**src/rtl/tcp_pkg.sv**
```systemverilog
// Shared types for the TCP payload framer: channel ids, FIFO entry layout and
// the match-line priority helpers.
package tcp_pkg;

  typedef logic [1:0] chan_t;

  localparam chan_t CHAN_A = 2'd0;
  localparam chan_t CHAN_B = 2'd1;
  localparam chan_t CHAN_C = 2'd2;
  localparam chan_t CHAN_D = 2'd3;

  typedef struct packed {
    logic       last;
    chan_t      chan;
    logic [7:0] data;
  } fifo_ent_t;

  localparam int ENT_W = $bits(fifo_ent_t);

  // Lowest set bit wins (A > B > C > D); returns CHAN_A when nothing is set.
  function automatic chan_t onehot_to_chan(input logic [3:0] m);
    if (m[0])      return CHAN_A;
    else if (m[1]) return CHAN_B;
    else if (m[2]) return CHAN_C;
    else if (m[3]) return CHAN_D;
    else           return CHAN_A;
  endfunction

  function automatic logic multi_hot(input logic [3:0] m);
    return (m & (m - 4'd1)) != 4'd0;
  endfunction

endpackage

```
**src/rtl/tcp_byte_fifo.sv**
```systemverilog
// Synchronous FIFO with first-word-fall-through head; head reads zero while empty.
// Pointers carry one extra wrap bit so full/empty need no separate counter.
module tcp_byte_fifo #(
  parameter int DEPTH = 16,
  parameter int WIDTH = 11
) (
  input  logic             CLOCK,
  input  logic             RESET_N,
  input  logic             wr_en,
  input  logic [WIDTH-1:0] wr_data,
  input  logic             rd_en,
  output logic [WIDTH-1:0] rd_data,
  output logic             full,
  output logic             empty
);

  localparam int AW = $clog2(DEPTH);

  logic [DEPTH-1:0][WIDTH-1:0] mem;
  logic [AW:0]                 wr_ptr, rd_ptr;

  assign empty   = (wr_ptr == rd_ptr);
  assign full    = (wr_ptr[AW] != rd_ptr[AW]) && (wr_ptr[AW-1:0] == rd_ptr[AW-1:0]);
  assign rd_data = empty ? '0 : mem[rd_ptr[AW-1:0]];

  always_ff @(posedge CLOCK)
    if (wr_en && !full) mem[wr_ptr[AW-1:0]] <= wr_data;

  always_ff @(posedge CLOCK or negedge RESET_N) begin
    if (!RESET_N) begin
      wr_ptr <= '0;
      rd_ptr <= '0;
    end else begin
      if (wr_en && !full) wr_ptr <= wr_ptr + 1'b1;
      if (rd_en && !empty) rd_ptr <= rd_ptr + 1'b1;
    end
  end

endmodule

```
**src/rtl/tcp_payload_framer.sv**
```systemverilog
// Frames matcher payload bytes into a tagged valid/ready stream with last-of-segment.
// Optional per-channel pop counters on byte_count when TCP_PAYLOAD_STATS_EN is defined.
module tcp_payload_framer
  import tcp_pkg::*;
#(
  parameter int DEPTH      = 16,
  parameter int FLUSH_IDLE = 32,
  parameter int DROP_W     = 16
) (
  input  logic              CLOCK,
  input  logic              RESET_N,
  input  logic [7:0]        in_data,
  input  logic [3:0]        in_match,
  input  logic              newpkt,
  output logic              out_valid,
  input  logic              out_ready,
  output logic [7:0]        out_data,
  output logic [1:0]        out_chan,
  output logic              out_last,
  output logic [DROP_W-1:0] drop_count,
  output logic              overflow,
  output logic              multi_err
`ifdef TCP_PAYLOAD_STATS_EN
  ,
  output logic [127:0]      byte_count
`endif
);

  localparam int IW = (FLUSH_IDLE > 0) ? $clog2(FLUSH_IDLE + 1) : 1;

  logic          pend_valid;
  logic [7:0]    pend_data;
  chan_t         pend_chan;
  logic [IW-1:0] idle_cnt;

  logic      accept, flush_hit, push_req, pend_load, pend_clr;
  logic      fifo_full, fifo_empty, pop;
  chan_t     new_chan;
  fifo_ent_t push_ent, head;

  assign accept    = |in_match;
  assign new_chan  = onehot_to_chan(in_match);
  // Fires on the cycle the idle count would reach FLUSH_IDLE.
  assign flush_hit = (FLUSH_IDLE != 0) && (int'(idle_cnt) == FLUSH_IDLE - 1);

  always_comb begin
    push_req      = 1'b0;
    pend_load     = 1'b0;
    pend_clr      = 1'b0;
    push_ent.last = 1'b1;
    push_ent.chan = pend_chan;
    push_ent.data = pend_data;
    if (newpkt && pend_valid) begin
      push_req  = 1'b1;
      pend_load = accept;
      pend_clr  = !accept;
    end else if (accept && pend_valid) begin
      push_req      = 1'b1;
      push_ent.last = (pend_chan != new_chan);
      pend_load     = 1'b1;
    end else if (accept) begin
      pend_load = 1'b1;
    end else if (pend_valid && flush_hit) begin
      push_req = 1'b1;
      pend_clr = 1'b1;
    end
  end

  always_ff @(posedge CLOCK or negedge RESET_N) begin
    if (!RESET_N) begin
      pend_valid <= 1'b0;
      pend_data  <= '0;
      pend_chan  <= CHAN_A;
      idle_cnt   <= '0;
      drop_count <= '0;
      overflow   <= 1'b0;
      multi_err  <= 1'b0;
    end else begin
      if (pend_load) begin
        pend_valid <= 1'b1;
        pend_data  <= in_data;
        pend_chan  <= new_chan;
      end else if (pend_clr) begin
        pend_valid <= 1'b0;
      end
      if (accept || newpkt)                   idle_cnt <= '0;
      else if (pend_valid && idle_cnt != '1)  idle_cnt <= idle_cnt + 1'b1;
      // Fullness is the start-of-cycle value; a same-cycle pop does not make room.
      if (push_req && fifo_full) begin
        overflow <= 1'b1;
        if (drop_count != '1) drop_count <= drop_count + 1'b1;
      end
      if (accept && multi_hot(in_match)) multi_err <= 1'b1;
    end
  end

  tcp_byte_fifo #(.DEPTH(DEPTH), .WIDTH(ENT_W)) u_fifo (
    .CLOCK   (CLOCK),
    .RESET_N (RESET_N),
    .wr_en   (push_req && !fifo_full),
    .wr_data (push_ent),
    .rd_en   (pop),
    .rd_data (head),
    .full    (fifo_full),
    .empty   (fifo_empty)
  );

  assign out_valid = !fifo_empty;
  assign pop       = out_valid && out_ready;
  assign out_data  = head.data;
  assign out_chan  = head.chan;
  assign out_last  = head.last;

`ifdef TCP_PAYLOAD_STATS_EN
  logic [3:0][31:0] chan_cnt;

  always_ff @(posedge CLOCK or negedge RESET_N) begin
    if (!RESET_N)  chan_cnt <= '0;
    else if (pop)  chan_cnt[out_chan] <= chan_cnt[out_chan] + 32'd1;
  end

  assign byte_count = chan_cnt;
`endif

endmodule

```
**config.mk**
```make
export PLATFORM = ihp-sg13g2
export DESIGN_NAME = tcp_payload_framer
export DESIGN_NICKNAME = d
export VERILOG_FILES = /design/src/rtl/tcp_pkg.sv /design/src/rtl/tcp_byte_fifo.sv /design/src/rtl/tcp_payload_framer.sv
export SDC_FILE = /design/constraint.sdc
export NUM_CORES = 1
export LEC_CHECK = 0
export BUFFER_PORTS_ARGS = -buffer_cell sg13g2_buf_2
export CORE_MARGIN = 22
export CORE_UTILIZATION = 50
export CTS_CLUSTER_SIZE = 7
export DETAILED_ROUTE_END_ITERATION = 8
export PLACE_DENSITY = 0.74
export SYNTH_ARGS = -nofsm -noshare
export SYNTH_HDL_FRONTEND = slang
export SYNTH_SLANG_ARGS = --single-unit
```
**constraint.sdc**
```tcl
create_clock -name CLOCK -period 1.4 [get_ports CLOCK]
set_clock_uncertainty 0.2 [all_clocks]
set_input_delay 0.14 -clock CLOCK [delete_from_list [all_inputs] [get_ports CLOCK]]
set_output_delay 0.14 -clock CLOCK [all_outputs]
set_load 0.1 [all_outputs]
```
# After elaboration in Yosys (flattened, before gate mapping)
# Cells that the tools add are included.
# totals
regBits	221
in_bits	16
output_inout_bits	30
elab_cells	87
# classes
addsub	5
n_lt_le_gt_ge	3
n_eq_ne	7
mux	25
bitwise	1
reduce_logical	21
# ops
operator	n
bitwise mux 176 bit	1
binary-select mux 11 bit (select 4 bit)	1
demux 11 bit (select 4 bit)	1
2-to-1 mux 11 bit	3
adder 16 x 1 -> 16 bit, second input constant	1
!= test 16 bit, second input constant	1
2-to-1 mux 1 bit	13
logical AND 1 bit	12
2-to-1 mux 6 bit	2
adder 5 x 1 -> 5 bit, second input constant	2
less-than comparator 4 x 5 -> 1 bit, second input constant	2
2-to-1 mux 2 bit	4
adder 6 x 1 -> 6 bit, second input constant	1
equality test 6 bit, second input constant	1
!= test 6 bit, second input constant	1
equality test 5 bit	1
AND 4 bit	1
equality test 4 bit	1
greater-or-equal comparator 4 x 1 -> 1 bit, second input constant	1
nonzero test 2 bit	2
nonzero test 4 bit	1
OR reduction 4 bit	1
subtractor 4 x 1 -> 4 bit, second input constant	1
logical NOT 1 bit	3
other kinds (4)	4

# Depth between registers and ports, before layout
# Gate-level depths: netlist of run 1.
# logic_depth
word_depth	8
depth_mapped	9
mapped_depth_nobuf	6

# Hierarchy
# A second synthesis of run 1 with hierarchy kept.
# hier_totals
hier_cells	821
area_unflattened_um2	19518.9
# by_module_without_submodules
module	n_inst	cells_per_inst	area_each_um2
tcp_byte_fifo	1	671	16581.4
tcp_payload_framer	1	150	2937.5

# Worst setup path before layout of run 1
# Ideal clock, no wire load.
# synth_timing
path_type	reg-to-output
startpoint	register u_fifo.rd_ptr[0]
endpoint	output out_chan[0]
t_arrival_ns	1.675
required_time_ns	1.060
setup_slack_ns	-0.615
path_stages_with_launch	7
path_cell_list	dfrbpq_1 -> buf_1 -> buf_2 -> buf_1 -> mux4_1 -> a22oi_1 -> a21oi_1
# synth_via
elab_chain_cells	3
elab_cells_between_ends	4
classes_between	eq/ne: 1; mux: 3
# synth_rtl
item	line_no	rtl
start: declaration	tcp_byte_fifo.sv:20	logic [AW:0] wr_ptr, rd_ptr;
start signal: assignment	tcp_byte_fifo.sv:35	if (rd_en && !empty) rd_ptr <= rd_ptr + 1'b1;
binary-select mux 11 bit (select 4 bit)	tcp_byte_fifo.sv:24	assign rd_data = empty ? '0 : mem[rd_ptr[AW-1:0]];
2-to-1 mux 11 bit (not written as such)	tcp_byte_fifo.sv:24	
2-to-1 mux 11 bit (*)	tcp_byte_fifo.sv:24	
end: declaration	tcp_payload_framer.sv:18	output logic [1:0] out_chan,
# Every way passes the cells marked *; elsewhere a longest branch is shown, timed or not. The select of a mux whose other input is x is not followed.

# Worst setup path in the final report of run 1
# layout_timing
startpoint	register u_fifo.rd_ptr[0]
endpoint	register u_fifo.mem[111] in the netlist's numbering
# layout_via
elab_chain_cells	5
# layout_rtl
item	line_no	rtl
equality test 4 bit (*)	tcp_byte_fifo.sv:23	assign full = (wr_ptr[AW] != rd_ptr[AW]) && (wr_ptr[AW-1:0] == rd_ptr[AW-1:0]);
logical AND 1 bit (*)	tcp_byte_fifo.sv:23	
logical NOT 1 bit (*)	tcp_byte_fifo.sv:27, tcp_payload_framer.sv:100	
logical AND 1 bit	tcp_payload_framer.sv:100	.wr_en (push_req && !fifo_full),
logical AND 1 bit (*)	tcp_byte_fifo.sv:27	if (wr_en && !full) mem[wr_ptr[AW-1:0]] <= wr_data;
end signal: indexed assignment	tcp_byte_fifo.sv:27	
end: declaration	tcp_byte_fifo.sv:19	logic [DEPTH-1:0][WIDTH-1:0] mem;
# Every way passes the cells marked *; elsewhere a longest branch is shown, timed or not.
# A chain may end at the register's enable or synchronous reset.

==> results.md, run 1 <==
Placed design:
- The half-perimeter wire length after placement is roughly 24 mm.
- The number of buffers added on ports is between 40 and 50.
- At the end of routability-driven placement, the weighted congestion stood at between 0.4 and 0.5.
- The post-placement cell count is 1024.

Clock tree:
- The later pin in the worst-skew pair is clocked with a latency of 290 ps.
- The clock slew seen by the registers of the worst setup and hold paths is roughly 20 ps.
- The total CTS buffers is 41.
- The tree is rooted in a buf_8.
- The number of buffers on the longest clock path is 3.
- Counting every sink on the clock net gives between 200 and 250.
- The H-tree depth is 3.
- TritonCTS built the clock tree.

Yosys:
- The post-synthesis instance total is ~720.
- The most used flip-flop cell after synthesis is dfrbpq_1.
- After synthesis, the mean cell area works out to 25.82 µm².
- Counting flops and latches in the post-synthesis netlist gives around 220.
- The post-synthesis cell area is 0.01861 mm².
- The number of warning messages in the yosys log is 1.
- For this run, the register share of the synthesized area comes to 0.5817.
- The count of distinct cell types in the synthesized netlist is 27.

Die:
- The core region is about 0.036 mm².
- The row count is 50.
- Measured along the x axis, the die boundary spans approximately 240 µm.
- The floorplan step defined a die boundary enclosing ~0.056 mm².
- The initial utilization of the core area, before any placement, comes to 0.5117.
- In this run the count of I/O pins placed on the die edge is 46.
- The tap cell count is 0.
- The y dimension of the die is 236.9 µm.

Global route:
- The maximum number of pins on one net before global-route repair is 9.
- The number of global-route vias before repair is a little over 7000.
- The first-pass GRT wire length is just over 50 mm.
- The number of antenna violations at the first check in global routing is 0.
- The global router's overall resource usage is 0.08099.
- The overall overflow remaining after global route is 0.

Detailed routing:
- The detailed-routing iteration count for the pre-antenna-repair pass is 4.
- The via count is 6553.
- The number of vias per cell after detailed routing is between 5 and 6.
- The starting DRC count in detailed routing is 340.
- The detail route stage leaves a number of antenna-violating nets equal to 0.
- The residual DRC count is 0.
- After detailed routing, the average wire length per cell comes to 30.32 µm.
- Wires add up to ~34 mm.

Final layout:
- Fill cells in the final layout number roughly 1500.
- The layout net count is 1123.
- The antenna diode count is 0.
- The growth of design area from synthesis to finish is 32.57%.
- The utilization after layout is 0.6783.
- The commonest non-fill, non-tap cell in the layout is dfrbpq_1.
- Leaving out fill and tap cells, the most frequent cells in the layout are dfrbpq_1, mux2_1, tiehi, buf_1, buf_2.
- Of the cells placed in the final design, the portion with a size suffix greater than 1 is 0.2014.
- The post-route non-filler standard cell count is roughly 1100.

STA:
- The max-fanout violation count came to 0.
- At the pin with the least slew margin, the transition time is around 390 ps.
- The final critical-path setup slack is -321.2 ps.
- The routed design could run at a clock period as short as about 1700 ps.
- Setup violations remaining at the end of the flow were counted as 214.
- The fraction of the cycle the final worst path needs is 1.229.
- The worst relative slew slack is 0.8444.
- The total count of max-transition violations in the final report is 0.
- Setup repair after global routing could not meet its margin everywhere.
- The number of hold violations in the final report is 0.
- The maximum clock frequency is 0.5810 GHz.

Power:
- The worst voltage drop across the vdd grid is about 15 mV.
- The total power density per cell area is about 1300 mW/mm².
- For this design the static power due to leakage is just under 1000 nW.

Critical path:
- The worst setup path is of the reg -> reg kind.
- The critical path arrival is 1690 ps.
- The required arrival time at the worst endpoint is about 1400 ps.
- The worst setup path is captured at a flip-flop.
- The startpoint class of the critical path is a flip-flop.
- The highest net fanout along the worst path is 8.

Hold path:
- The path class of the tightest hold or removal check is in -> reg.

Status:
- The run finished, with violations left.
- The checks that failed: negative setup slack.

Run:
- The total of max-cap violations is 0.
metrics by stage:
| stage | worst slack (ps) | power [W] | TNS (ps) | hold WS (ps) | instance area [µm²] |
|---|---|---|---|---|---|
| 6_report | -321.2 | 0.03123 | -51770 | 22.00 | 24680 |
| 5_1_grt | -429.2 | 0.03233 | -72920 | 2.768 | 24680 |
| 4_1_cts | -347.4 | 0.03110 | -49720 | 0.5728 | 24460 |
| 3_5_place_dp | -253.7 | 0.02473 | -37660 | 71.23 | 21830 |
| 3_3_place_gp | -247.7 | 0.02457 | -38450 | 69.95 | 21830 |
| 2_1_floorplan | -288.7 | 0.02094 | -15750 | -7.283 | 20320 |
report_power, final:
part           total [W]  switching [W]  internal (W)
Sequential        0.0133       0.000992        0.0123
Combinational     0.0121        0.00544       0.00668
Clock            0.00578        0.00189       0.00388
cells by family (layout without fill, tap and decap cells):
family	after synthesis	count (layout)	share of synthesized area
compound gates	41	41	0.02267
xor+xnor	33	33	0.02573
buf+inv	89	305	0.04123
mux	231	231	0.2745
other cells	1	176	0.0003899
simple gates	105	105	0.05381
flops	221	221	0.5817
what timing repair did:
action,in CTS,in global routing
setup buffers,22,9
hold buffers,16,0
gates resized for setup,67,26
pin swaps,22,9
endpoints found under the hold margin,24,0
endpoints found under the setup margin,211,215
final timing paths:
kind	from	end	slack (ps)	depth (start not counted)
worst max-delay path	u_fifo.rd_ptr[0]	u_fifo.mem[111]	-320	10
worst min-delay path	newpkt	pend_valid	20	6
worst max register to register	u_fifo.rd_ptr[0]	u_fifo.mem[111]	-320	10
worst min register to register	overflow	overflow	80	2
max in group asynchronous	RESET_N	pend_data[4]	310	3
min in group asynchronous	RESET_N	u_fifo.rd_ptr[0]	270	2
synth_stat cells, drive strengths merged, types with 8 or more instances:
| cell | n | area [µm²] |
|---|---|---|
| mux4 | 46 | 1753 |
| mux2 | 185 | 3357 |
| and2 | 8 | 72.58 |
| nand4 | 11 | 119.8 |
| xor2 | 22 | 319.3 |
| inv | 15 | 81.65 |
| xnor2 | 11 | 159.7 |
| a22oi | 19 | 206.1 |
| a21oi | 14 | 127.0 |
| nand2 | 12 | 87.09 |
| nor2 | 11 | 79.83 |
| nand3 | 25 | 226.8 |
| buf | 74 | 685.8 |
| nor4 | 15 | 174.2 |
| dfrbpq | 221 | 10830 |
state kept, by name, summed over array words and instances (netlist names):
name           flops
idle_cnt           6
u_fifo.wr_ptr      5
pend_chan          2
u_fifo.mem       176
pend_valid         1
pend_data          8
multi_err          1
u_fifo.rd_ptr      5
drop_count        16
overflow           1
final cells by class:
| cell class | instances | area, µm² | area share |
|---|---|---|---|
| multi-input combinational | 410 | 7239 | 0.2934 |
| tie | 176 | 1277 | 0.05176 |
| sequential | 221 | 10850 | 0.4398 |
| inverter | 15 | 110.7 | 0.004485 |
| clock buffer | 48 | 1731 | 0.07015 |
| timing repair buffer | 242 | 3466 | 0.1404 |
critical path: stages (launching register included):
cell	delay, ps
dfrbpq_2	210
xor2_1	150
nor4_2	60
buf_1	80
a221oi_1	150
buf_4	180
buf_8	100
nand3_1	110
buf_2	120
buf_8	100
mux2_1	140
per-layer routing:
layer | vias up | track usage | wire length, µm
Metal1 | 3459 | - | -
Metal2 | 3008 | 0.1983 | 18260
Metal3 | 86 | 0.1314 | 14840
Metal4 | 0 | 0.001581 | 623
Metal5 | - | 0 | 0
(Power assumes the default switching activity.)
==> inputs of run 2 (changes only) <==
--- a/config.mk
+++ b/config.mk
@@ -10,7 +10,7 @@
 export CORE_UTILIZATION = 50
 export CTS_CLUSTER_SIZE = 7
 export DETAILED_ROUTE_END_ITERATION = 8
-export PLACE_DENSITY = 0.74
+export PLACE_DENSITY = 0.72
 export SYNTH_ARGS = -nofsm -noshare
 export SYNTH_HDL_FRONTEND = slang
 export SYNTH_SLANG_ARGS = --single-unit
==> run 2 against run 1 <==
Against the previous run: the flow still finishes with violations (negative setup slack); die area unchanged; wire length up 5.5%; clock power barely moved; sequential power about the same; design area increased by 2.1%; total power increased by 2.1%; global-route usage grew 0.27 points; worst hold slack improved by 3.1 ps; sequential share of layout area is 0.88 points lower; flip-flop and latch count stayed put; core utilization increased by 1.4 points.
==> results.md, run 2 (synthesis results as in run 1) <==
Clock tree:
- The clock root buffer was buf_8 (unchanged).
- The H-tree depth is 3 (unchanged).
- The insertion delay to the later sink of the worst-skew pair came to 300 ps (was 290 ps).
- The clock net sink count was 221 (unchanged).
- The clock slew seen by the registers of the worst setup and hold paths is 20 ps (about the same).
- The total CTS buffers is 41 (unchanged).
- The number of buffers on the longest clock path is 3 (unchanged).
- The TritonCTS clock tree was built (unchanged).

Placed design:
- The minimum setup slack after placement is -357.0 ps (was -253.7 ps).
- The half-perimeter wire length after placement was 24.56 mm (was 23.53 mm).
- The routability-driven placement congestion ratio was 0.4673 (was 0.4847).
- The placement-stage cell area is 0.02202 mm² (was 0.02183 mm²).
- The post-placement cell count was 1029 (was 1024).
- The number of buffers added on ports is 45 (unchanged).

Detailed routing:
- The number of routed nets with antenna violations was 0 (unchanged).
- The detailed-routing iteration count for the pre-antenna-repair pass is 4 (unchanged).
- The routed length on Metal3 is 15.67 mm (was 14.84 mm).
- The starting DRC count in detailed routing is 327 (was 340).
- The length of routed Metal4 wiring is 1.092 mm (was 623 µm).
- The residual DRC count was 0 (unchanged).
- The length of routed wiring on Metal2 is 18.82 mm (was 18.26 mm).
- The via count is 6667 (was 6553).
- The top routing layer in use is Metal4 (unchanged).
- The number of vias per cell after detailed routing is 6.001 (was 5.893).
- The final routed wire length divided by cell count was 32.02 µm (was 30.32 µm).
- The post-detailed-routing wire length is 35.58 mm (was 33.72 mm).

STA:
- The number of hold violations in the final report is 0 (unchanged).
- The fraction of the cycle the final worst path needs is 1.264 (was 1.229).
- Unrepaired setup endpoints after global routing: true (unchanged).
- The total of endpoints with negative setup slack in the final report was 214 (unchanged).
- The maximum clock frequency is 0.5650 GHz (was 0.5810 GHz).
- The slew at the pin closest to its max-slew limit came to 354.9 ps (was 390.2 ps).
- The total count of max-transition violations in the final report was 0 (unchanged).
- The worst relative slew slack is 0.8585 (was 0.8444).
- The worst hold slack after final layout is 25.08 ps (was 22.00 ps).
- The final critical-path setup slack is -369.9 ps (was -321.2 ps).
- The max-fanout violation count is 0 (unchanged).
- The final period demand of the worst path is 1770 ps (was 1721 ps).

Die:
- The row count was 50 (unchanged).
- The horizontal extent of the die is 236.9 µm (unchanged).
- The y dimension of the die is 236.9 µm (unchanged).
- The tap cell count came to 0 (unchanged).
- The starting density of the core was 0.5117 (unchanged).
- The I/O pin count is 46 (unchanged).
- The area of the die was 0.05614 mm² (unchanged).
- The total core area is 0.03638 mm² (unchanged).

Global route:
- The number of antenna violations at the first check in global routing is 0 (unchanged).
- The number of global-route vias before repair came to 7121 (was 7056).
- The first-pass GRT wire length is 52.68 mm (was 51.32 mm).
- The overall overflow remaining after global route is 0 (unchanged).
- The global router's overall resource usage is 0.08369 (was 0.08099).
- The maximum number of pins on one net before global-route repair is 9 (unchanged).

Final layout:
- The number of flip-flops in the largest register is 176 (unchanged).
- The area of all placed cells without fillers is 0.02519 mm² (was 0.02468 mm²).
- The post-route non-filler standard cell count came to 1111 (was 1112).
- The utilization after layout is 0.6923 (was 0.6783).
- Top library cells by usage in the layout, fill and taps aside: dfrbpq_1, mux2_1, tiehi, buf_1, buf_16 (was dfrbpq_1, mux2_1, tiehi, buf_1, buf_2).
- The layout net count is 1122 (was 1123).
- The antenna diode count is 0 (unchanged).
- The growth of design area from synthesis to finish is 35.31% (was 32.57%).
- The share of layout cells above drive strength 1 is 0.2142 (was 0.2014).
- The commonest non-fill, non-tap cell in the layout is dfrbpq_1 (unchanged).

Run:
- The total of max-cap violations is 0 (unchanged).

Power:
- The worst voltage drop across the vdd grid was 13.52 mV (was 14.94 mV).
- The total power density per cell area is 1266 mW/mm² (about the same).
- The leakage component of the power is 953.5 nW (was 968.3 nW).

Hold path:
- The worst min-delay path class was in -> reg (unchanged).

Status:
- Result of the run: finished with violations (unchanged).
- Violations in the final reports: negative setup slack (unchanged).

Critical path:
- The highest net fanout along the worst path is 7 (was 8).
- The startpoint class of the critical path is a flip-flop (unchanged).
- The critical path arrival is 1740 ps (was 1690 ps).
- The kind of end point of the critical path is a flip-flop (unchanged).
- The start-to-end type of the worst setup path is reg -> reg (unchanged).
- The required arrival time at the worst endpoint is 1370 ps (about the same).
[run 2: cell types whose count changed in the layout (fill, tap and decap cells not counted), sizes merged]
cell	delta
dlygate4sd3	-3
buf	+2
[run 2: worst paths after layout]
kind,from,cells after the start,endpoint,slack [ps]
max in group asynchronous,RESET_N,4,idle_cnt[1],380
worst max-delay path,u_fifo.rd_ptr[1],10,u_fifo.mem[35],-370
min in group asynchronous,RESET_N,2,drop_count[10],280
worst min-delay path,newpkt,5,idle_cnt[0],30
worst min register to register,drop_count[6],1,drop_count[6],80
worst max register to register,u_fifo.rd_ptr[1],10,u_fifo.mem[35],-370
[run 2: through the flow]
| step | power, W | TNS (ps) |
|---|---|---|
| 6_report | 0.03189 | -60080 |
| 5_1_grt | 0.03297 | -85590 |
| 4_1_cts | 0.03156 | -44310 |
| 3_5_place_dp | 0.02503 | -38880 |
| 3_3_place_gp | 0.02485 | -36310 |
| 2_1_floorplan | 0.02094 | -15750 |
[run 2: timing repair]
action,4_1_cts,5_1_grt
setup buffers,17,7
hold buffers,13,0
endpoints found under the hold margin,18,0
endpoints found under the setup margin,207,215
gates resized for setup,84,31
pin swaps,18,4
[run 2: routing by layer]
metal,vias up,GRT usage
Metal1,3475,-
Metal3,143,0.1345
Metal2,3049,0.2063
Metal4,0,0.001897
Metal5,-,0
[run 2: critical path, cell delays in order, from the launching register on]
cell	delay [ps]
dfrbpq_1	200
xor2_1	140
nor4_2	80
buf_1	80
a221oi_1	200
buf_8	150
buf_8	80
nand4_1	140
buf_2	150
buf_16	100
mux2_1	130
[run 2: report_power, final]
| group | internal (W) | switching [W] |
|---|---|---|
| Combinational | 0.00713 | 0.00562 |
| Clock | 0.00388 | 0.00192 |
| Sequential | 0.0123 | 0.00101 |
[run 2: layout make-up]
type                            count  area (µm²)
Clock buffer                       48        1731
Fill cell                        1449       11190
Inverter                           15       110.7
Multi-Input combinational cell    410        7229
Sequential cell                   221       10860
Tie cell                          176        1277
Timing Repair Buffer              241        3983
==> inputs of run 3 (changes only) <==
--- a/config.mk
+++ b/config.mk
@@ -10,7 +10,9 @@
 export CORE_UTILIZATION = 50
 export CTS_CLUSTER_SIZE = 7
 export DETAILED_ROUTE_END_ITERATION = 8
+export GPL_TIMING_DRIVEN = 1
 export PLACE_DENSITY = 0.72
 export SYNTH_ARGS = -nofsm -noshare
 export SYNTH_HDL_FRONTEND = slang
+export SYNTH_HIERARCHICAL = 1
 export SYNTH_SLANG_ARGS = --single-unit
==> constraint.sdc (replaced) <==
create_clock -name CLOCK -period 1.4 [get_ports CLOCK]
set_clock_uncertainty 0.2 [all_clocks]
set_input_delay 0.14 -clock CLOCK [delete_from_list [all_inputs] [get_ports CLOCK]]
set_output_delay 0.14 -clock CLOCK [all_outputs]
set_load 0.005 [all_outputs]
==> run 3 against run 2 <==
Against the previous run: the run still ends with negative setup slack unresolved; flip-flop and latch count is the same; cell count increased by 12%; sequential share of layout area decreased by 1.2 points; fmax decreased by 5.3%; setup slack worse by 99 ps; global-route usage rose by 0.13 points; wire length up 8.0%.
==> results.md, run 3 <==
Status:
- Result of the run: finished with violations (unchanged).
- Violations in the final reports: negative setup slack (unchanged).

Yosys:
- The most used flip-flop cell after synthesis is dfrbpq_1 (unchanged).
- The combinational family with the most area after synthesis is multiplexers (unchanged).
- Ranking of synthesized cells by instance count: dfrbpq_1, mux2_1, buf_1, mux4_1, o21ai_1 (was dfrbpq_1, mux2_1, mux4_1).
- The xor/xnor cell area share of the yosys netlist came to 0.02528 (was 0.02573).
- The area fraction in and, or, nand and nor cells after synthesis was 0.07455 (was 0.05381).
- The fraction of the yosys area taken by sequential cells came to 0.5547 (was 0.5817).
- The top cell type by total area after synthesis was dfrbpq_1 (unchanged).
- The post-synthesis instance total is 821 (was 721).
- The register bit count reported by yosys is 221 (unchanged).
- The post-synthesis mux area share is 0.2541 (was 0.2745).
- The mean instance size in the synthesized netlist is 23.78 µm² (was 25.82 µm²).
- The most common cell in the synthesized netlist is dfrbpq_1 (unchanged).
- The fraction of post-synthesis cell area in the top cell type by area is 0.5547 (was 0.5817).
- The number of warning messages in the yosys log is 4 (was 1).
- The count of distinct cell types in the synthesized netlist is 32 (was 27).
- Largest cells by area after synthesis: dfrbpq_1, mux2_1, mux4_1, o21ai_1, xnor2_1 (was dfrbpq_1, mux2_1, mux4_1, xor2_1, buf_1).
- The post-synthesis cell area is 0.01952 mm² (was 0.01861 mm²).
- The compound-gate portion of the synthesized area is 0.04358 (was 0.02267).

Clock tree:
- The TritonCTS clock tree is built (unchanged).
- The total CTS buffers is 41 (unchanged).
- The clock slew seen by the registers of the worst setup and hold paths is 20 ps (about the same).
- The clock net sink count is 221 (unchanged).
- The H-tree depth is 3 (unchanged).
- The insertion delay to the later sink of the worst-skew pair is 290 ps (was 300 ps).
- The clock root buffer is buf_8 (unchanged).
- The number of buffers on the longest clock path is 3 (unchanged).

Detailed routing:
- The number of vias per cell after detailed routing is 6.132 (was 6.001).
- The residual DRC count came to 0 (unchanged).
- The starting DRC count in detailed routing is 423 (was 327).
- The via count was 7616 (was 6667).
- The routed length on Metal3 was 15.84 mm (was 15.67 mm).
- The number of routed nets with antenna violations is 0 (unchanged).
- The detailed-routing iteration count for the pre-antenna-repair pass came to 5 (was 4).
- The final routed wire length divided by cell count is 30.93 µm (was 32.02 µm).
- The post-detailed-routing wire length is 38.41 mm (was 35.58 mm).
- The length of routed wiring on Metal2 is 20.84 mm (was 18.82 mm).
- The length of routed Metal4 wiring is 1.739 mm (was 1.092 mm).

Global route:
- The Metal4 usage is 0.003075 (was 0.001897).
- The number of antenna violations at the first check in global routing is 0 (unchanged).
- The number of global-route vias before repair was 7978 (was 7121).
- The most used routing layer is Metal2 (unchanged).
- The maximum number of pins on one net before global-route repair was 9 (unchanged).
- The overall overflow remaining after global route is 0 (unchanged).
- The Metal2 track utilization from global routing is 0.2168 (was 0.2063).
- The Metal3 usage is 0.1299 (was 0.1345).
- The first-pass GRT wire length came to 57.33 mm (was 52.68 mm).
- The global router's overall resource usage is 0.08499 (was 0.08369).

Critical path:
- The highest net fanout along the worst path is 7 (unchanged).
- The startpoint class of the critical path was a flip-flop (unchanged).
- The maximum cell stage delay along the critical path came to 200 ps (about the same).
- The critical path arrival is 1840 ps (was 1740 ps).
- The startpoint of the lowest-slack register-to-register path is u_fifo/rd_ptr[1] (was u_fifo.rd_ptr[1]).
- CP cell instances: xnor2_1 > nand4_1 > buf_1 > nor2_2 > nor3_2 > buf_8 > nand3b_1 > buf_1 > nor2_2 > o21ai_1 > buf_8 > mux2_1 (was xor2_1 > nor4_2 > buf_1 > a221oi_1 > buf_8 > buf_8 > nand4_1 > buf_2 > buf_16 > mux2_1).
- The endpoint of the most critical register-to-register path is u_fifo/mem[61] (was u_fifo.mem[35]).
- The buffering stage count on the worst path with inverters included is 4 (was 5).
- The count of cells along the worst register-to-register path was 12 (was 10).
- The slowest stage cell on the critical path is dfrbpq_2 (was dfrbpq_1).
- The start-to-end type of the worst setup path was reg -> reg (unchanged).
- The gate family responsible for the most delay along the worst path is simple AND/OR/NAND/NOR gates (was buffers and inverters).
- The kind of end point of the critical path is a flip-flop (unchanged).
- The required arrival time at the worst endpoint is 1370 ps (about the same).
- The setup slack of the most critical reg-to-reg path is -470 ps (was -370 ps).

STA:
- The total of endpoints with negative setup slack in the final report came to 216 (was 214).
- The worst hold slack after final layout is 31.98 ps (was 25.08 ps).
- The fraction of the cycle the final worst path needs is 1.335 (was 1.264).
- The maximum clock frequency came to 0.5350 GHz (was 0.5650 GHz).
- Unrepaired setup endpoints after global routing: true (unchanged).
- The final period demand of the worst path is 1869 ps (was 1770 ps).
- The setup TNS came to -73070 ps (was -60080 ps).
- The number of hold violations in the final report is 0 (unchanged).
- The slew at the pin closest to its max-slew limit is 265.3 ps (was 354.9 ps).
- The final critical-path setup slack came to -469.3 ps (was -369.9 ps).
- The max-fanout violation count was 0 (unchanged).
- The total count of max-transition violations in the final report was 0 (unchanged).
- The worst relative slew slack is 0.8942 (was 0.8585).

Power:
- The leakage component of the power is 1054 nW (was 953.5 nW).
- The total power density per cell area is 1135 mW/mm² (was 1266 mW/mm²).
- The worst voltage drop across the vdd grid is 15.59 mV (was 13.52 mV).

Die:
- The total core area was 0.03878 mm² (was 0.03638 mm²).
- The I/O pin count is 46 (unchanged).
- The tap cell count was 0 (unchanged).
- The horizontal extent of the die came to 241.6 µm (was 236.9 µm).
- The row count is 52 (was 50).
- The starting density of the core was 0.5034 (was 0.5117).
- The area of the die is 0.05836 mm² (was 0.05614 mm²).
- The y dimension of the die came to 241.6 µm (was 236.9 µm).

Hold path:
- The end of the worst hold path was u_fifo/rd_ptr[4] (was idle_cnt[0]).
- The worst min-delay path startpoint was out_ready (was newpkt).
- The worst min-delay path class is in -> reg (unchanged).
- The number of instances on the worst hold path is 5 (unchanged).

Final layout:
- The layout net count is 1256 (was 1122).
- The growth of design area from synthesis to finish came to 32.64% (was 35.31%).
- The post-route non-filler standard cell count was 1242 (was 1111).
- The commonest non-fill, non-tap cell in the layout is dfrbpq_1 (unchanged).
- The area of all placed cells without fillers was 0.02589 mm² (was 0.02519 mm²).
- The antenna diode count was 0 (unchanged).
- Top library cells by usage in the layout, fill and taps aside: dfrbpq_1, mux2_1, tiehi, buf_1, buf_2 (was dfrbpq_1, mux2_1, tiehi, buf_1, buf_16).
- The utilization after layout is 0.6676 (was 0.6923).
- The number of flip-flops in the largest register is 176 (unchanged).
- The share of layout cells above drive strength 1 was 0.2029 (was 0.2142).

Placed design:
- The number of buffers added on ports is 45 (unchanged).
- The half-perimeter wire length after placement is 26.19 mm (was 24.56 mm).
- The routability-driven placement congestion ratio is 0.4752 (was 0.4673).
- The placement-stage cell area is 0.02224 mm² (was 0.02202 mm²).
- The post-placement cell count is 1138 (was 1029).

Run:
- The total of max-cap violations came to 0 (unchanged).
[run 3: cell types whose count changed after synthesis, moves of 11 or more]
cell,delta
a21oi_1,+12
nor2_1,+15
o21ai_1,+36
xor2_1,-12
nor4_1,-12
nor3_1,+17
xnor2_1,+13
nand2_1,+11
[run 3: cells by family after synthesis]
logic type	after synthesis
AND/OR/NAND/NOR	162
XOR/XNOR	34
other	1
AO/OA/AOI/OAI	86
flip-flops	221
buffers and inverters	92
multiplexers	225
[run 3: worst min-delay path, stage by stage]
cell and delay, ps:
buf_2 80, nor2b_2 100, nand4_1 60, a21oi_2 50, xor2_1 60
[run 3: final cells by class]
cell class,count,area (µm²)
fill,1628,12890
sequential,221,10840
clock buffer,45,1709
multi-input combinational,507,7991
inverter,11,78.02
tie,176,1277
timing repair buffer,282,3999
[run 3: worst max-delay path by stage]
| stage | start | end | slack (ps) | cells past startpoint |
|---|---|---|---|---|
| after detailed placement | u_fifo/rd_ptr[2] | out_data[3] | -370 | 7 |
| after global routing | u_fifo/rd_ptr[3] | u_fifo/mem[56] | -530 | 12 |
| final | u_fifo/rd_ptr[1] | u_fifo/mem[61] | -470 | 12 |
| after global placement | u_fifo/rd_ptr[1] | out_data[2] | -360 | 7 |
| after floorplan | u_fifo/rd_ptr[0] | u_fifo/mem[44] | -370 | 14 |
| after CTS | u_fifo/rd_ptr[0] | out_data[7] | -340 | 7 |
[run 3: metrics by stage]
step	power [W]	worst slack [ps]
2_1_floorplan	0.01911	-370.9
3_3_place_gp	0.02142	-355.3
3_5_place_dp	0.02162	-373.3
4_1_cts	0.02884	-335.5
5_1_grt	0.03049	-532.0
6_report	0.02938	-469.3
[run 3: metal layers]
layer / share of wire / vias to the layer above
Metal1: - / 3868
Metal2: 0.54 / 3503
Metal3: 0.41 / 245
Metal4: 0.045 / 0
Metal5: 0 / -
[run 3: power by group]
part           total (W)  switching, W  internal (W)
clock network    0.00577       0.00191       0.00386
registers         0.0132      0.000998        0.0122
logic             0.0105       0.00414       0.00632
[run 3: timing repair]
| item | CTS | global route |
|---|---|---|
| resized for setup | 139 | 57 |
| endpoints found under the hold margin | 17 | 0 |
| pin swaps | 43 | 24 |
| endpoints found under the setup margin | 215 | 216 |
| hold buffers | 14 | 0 |
| setup buffers | 46 | 14 |
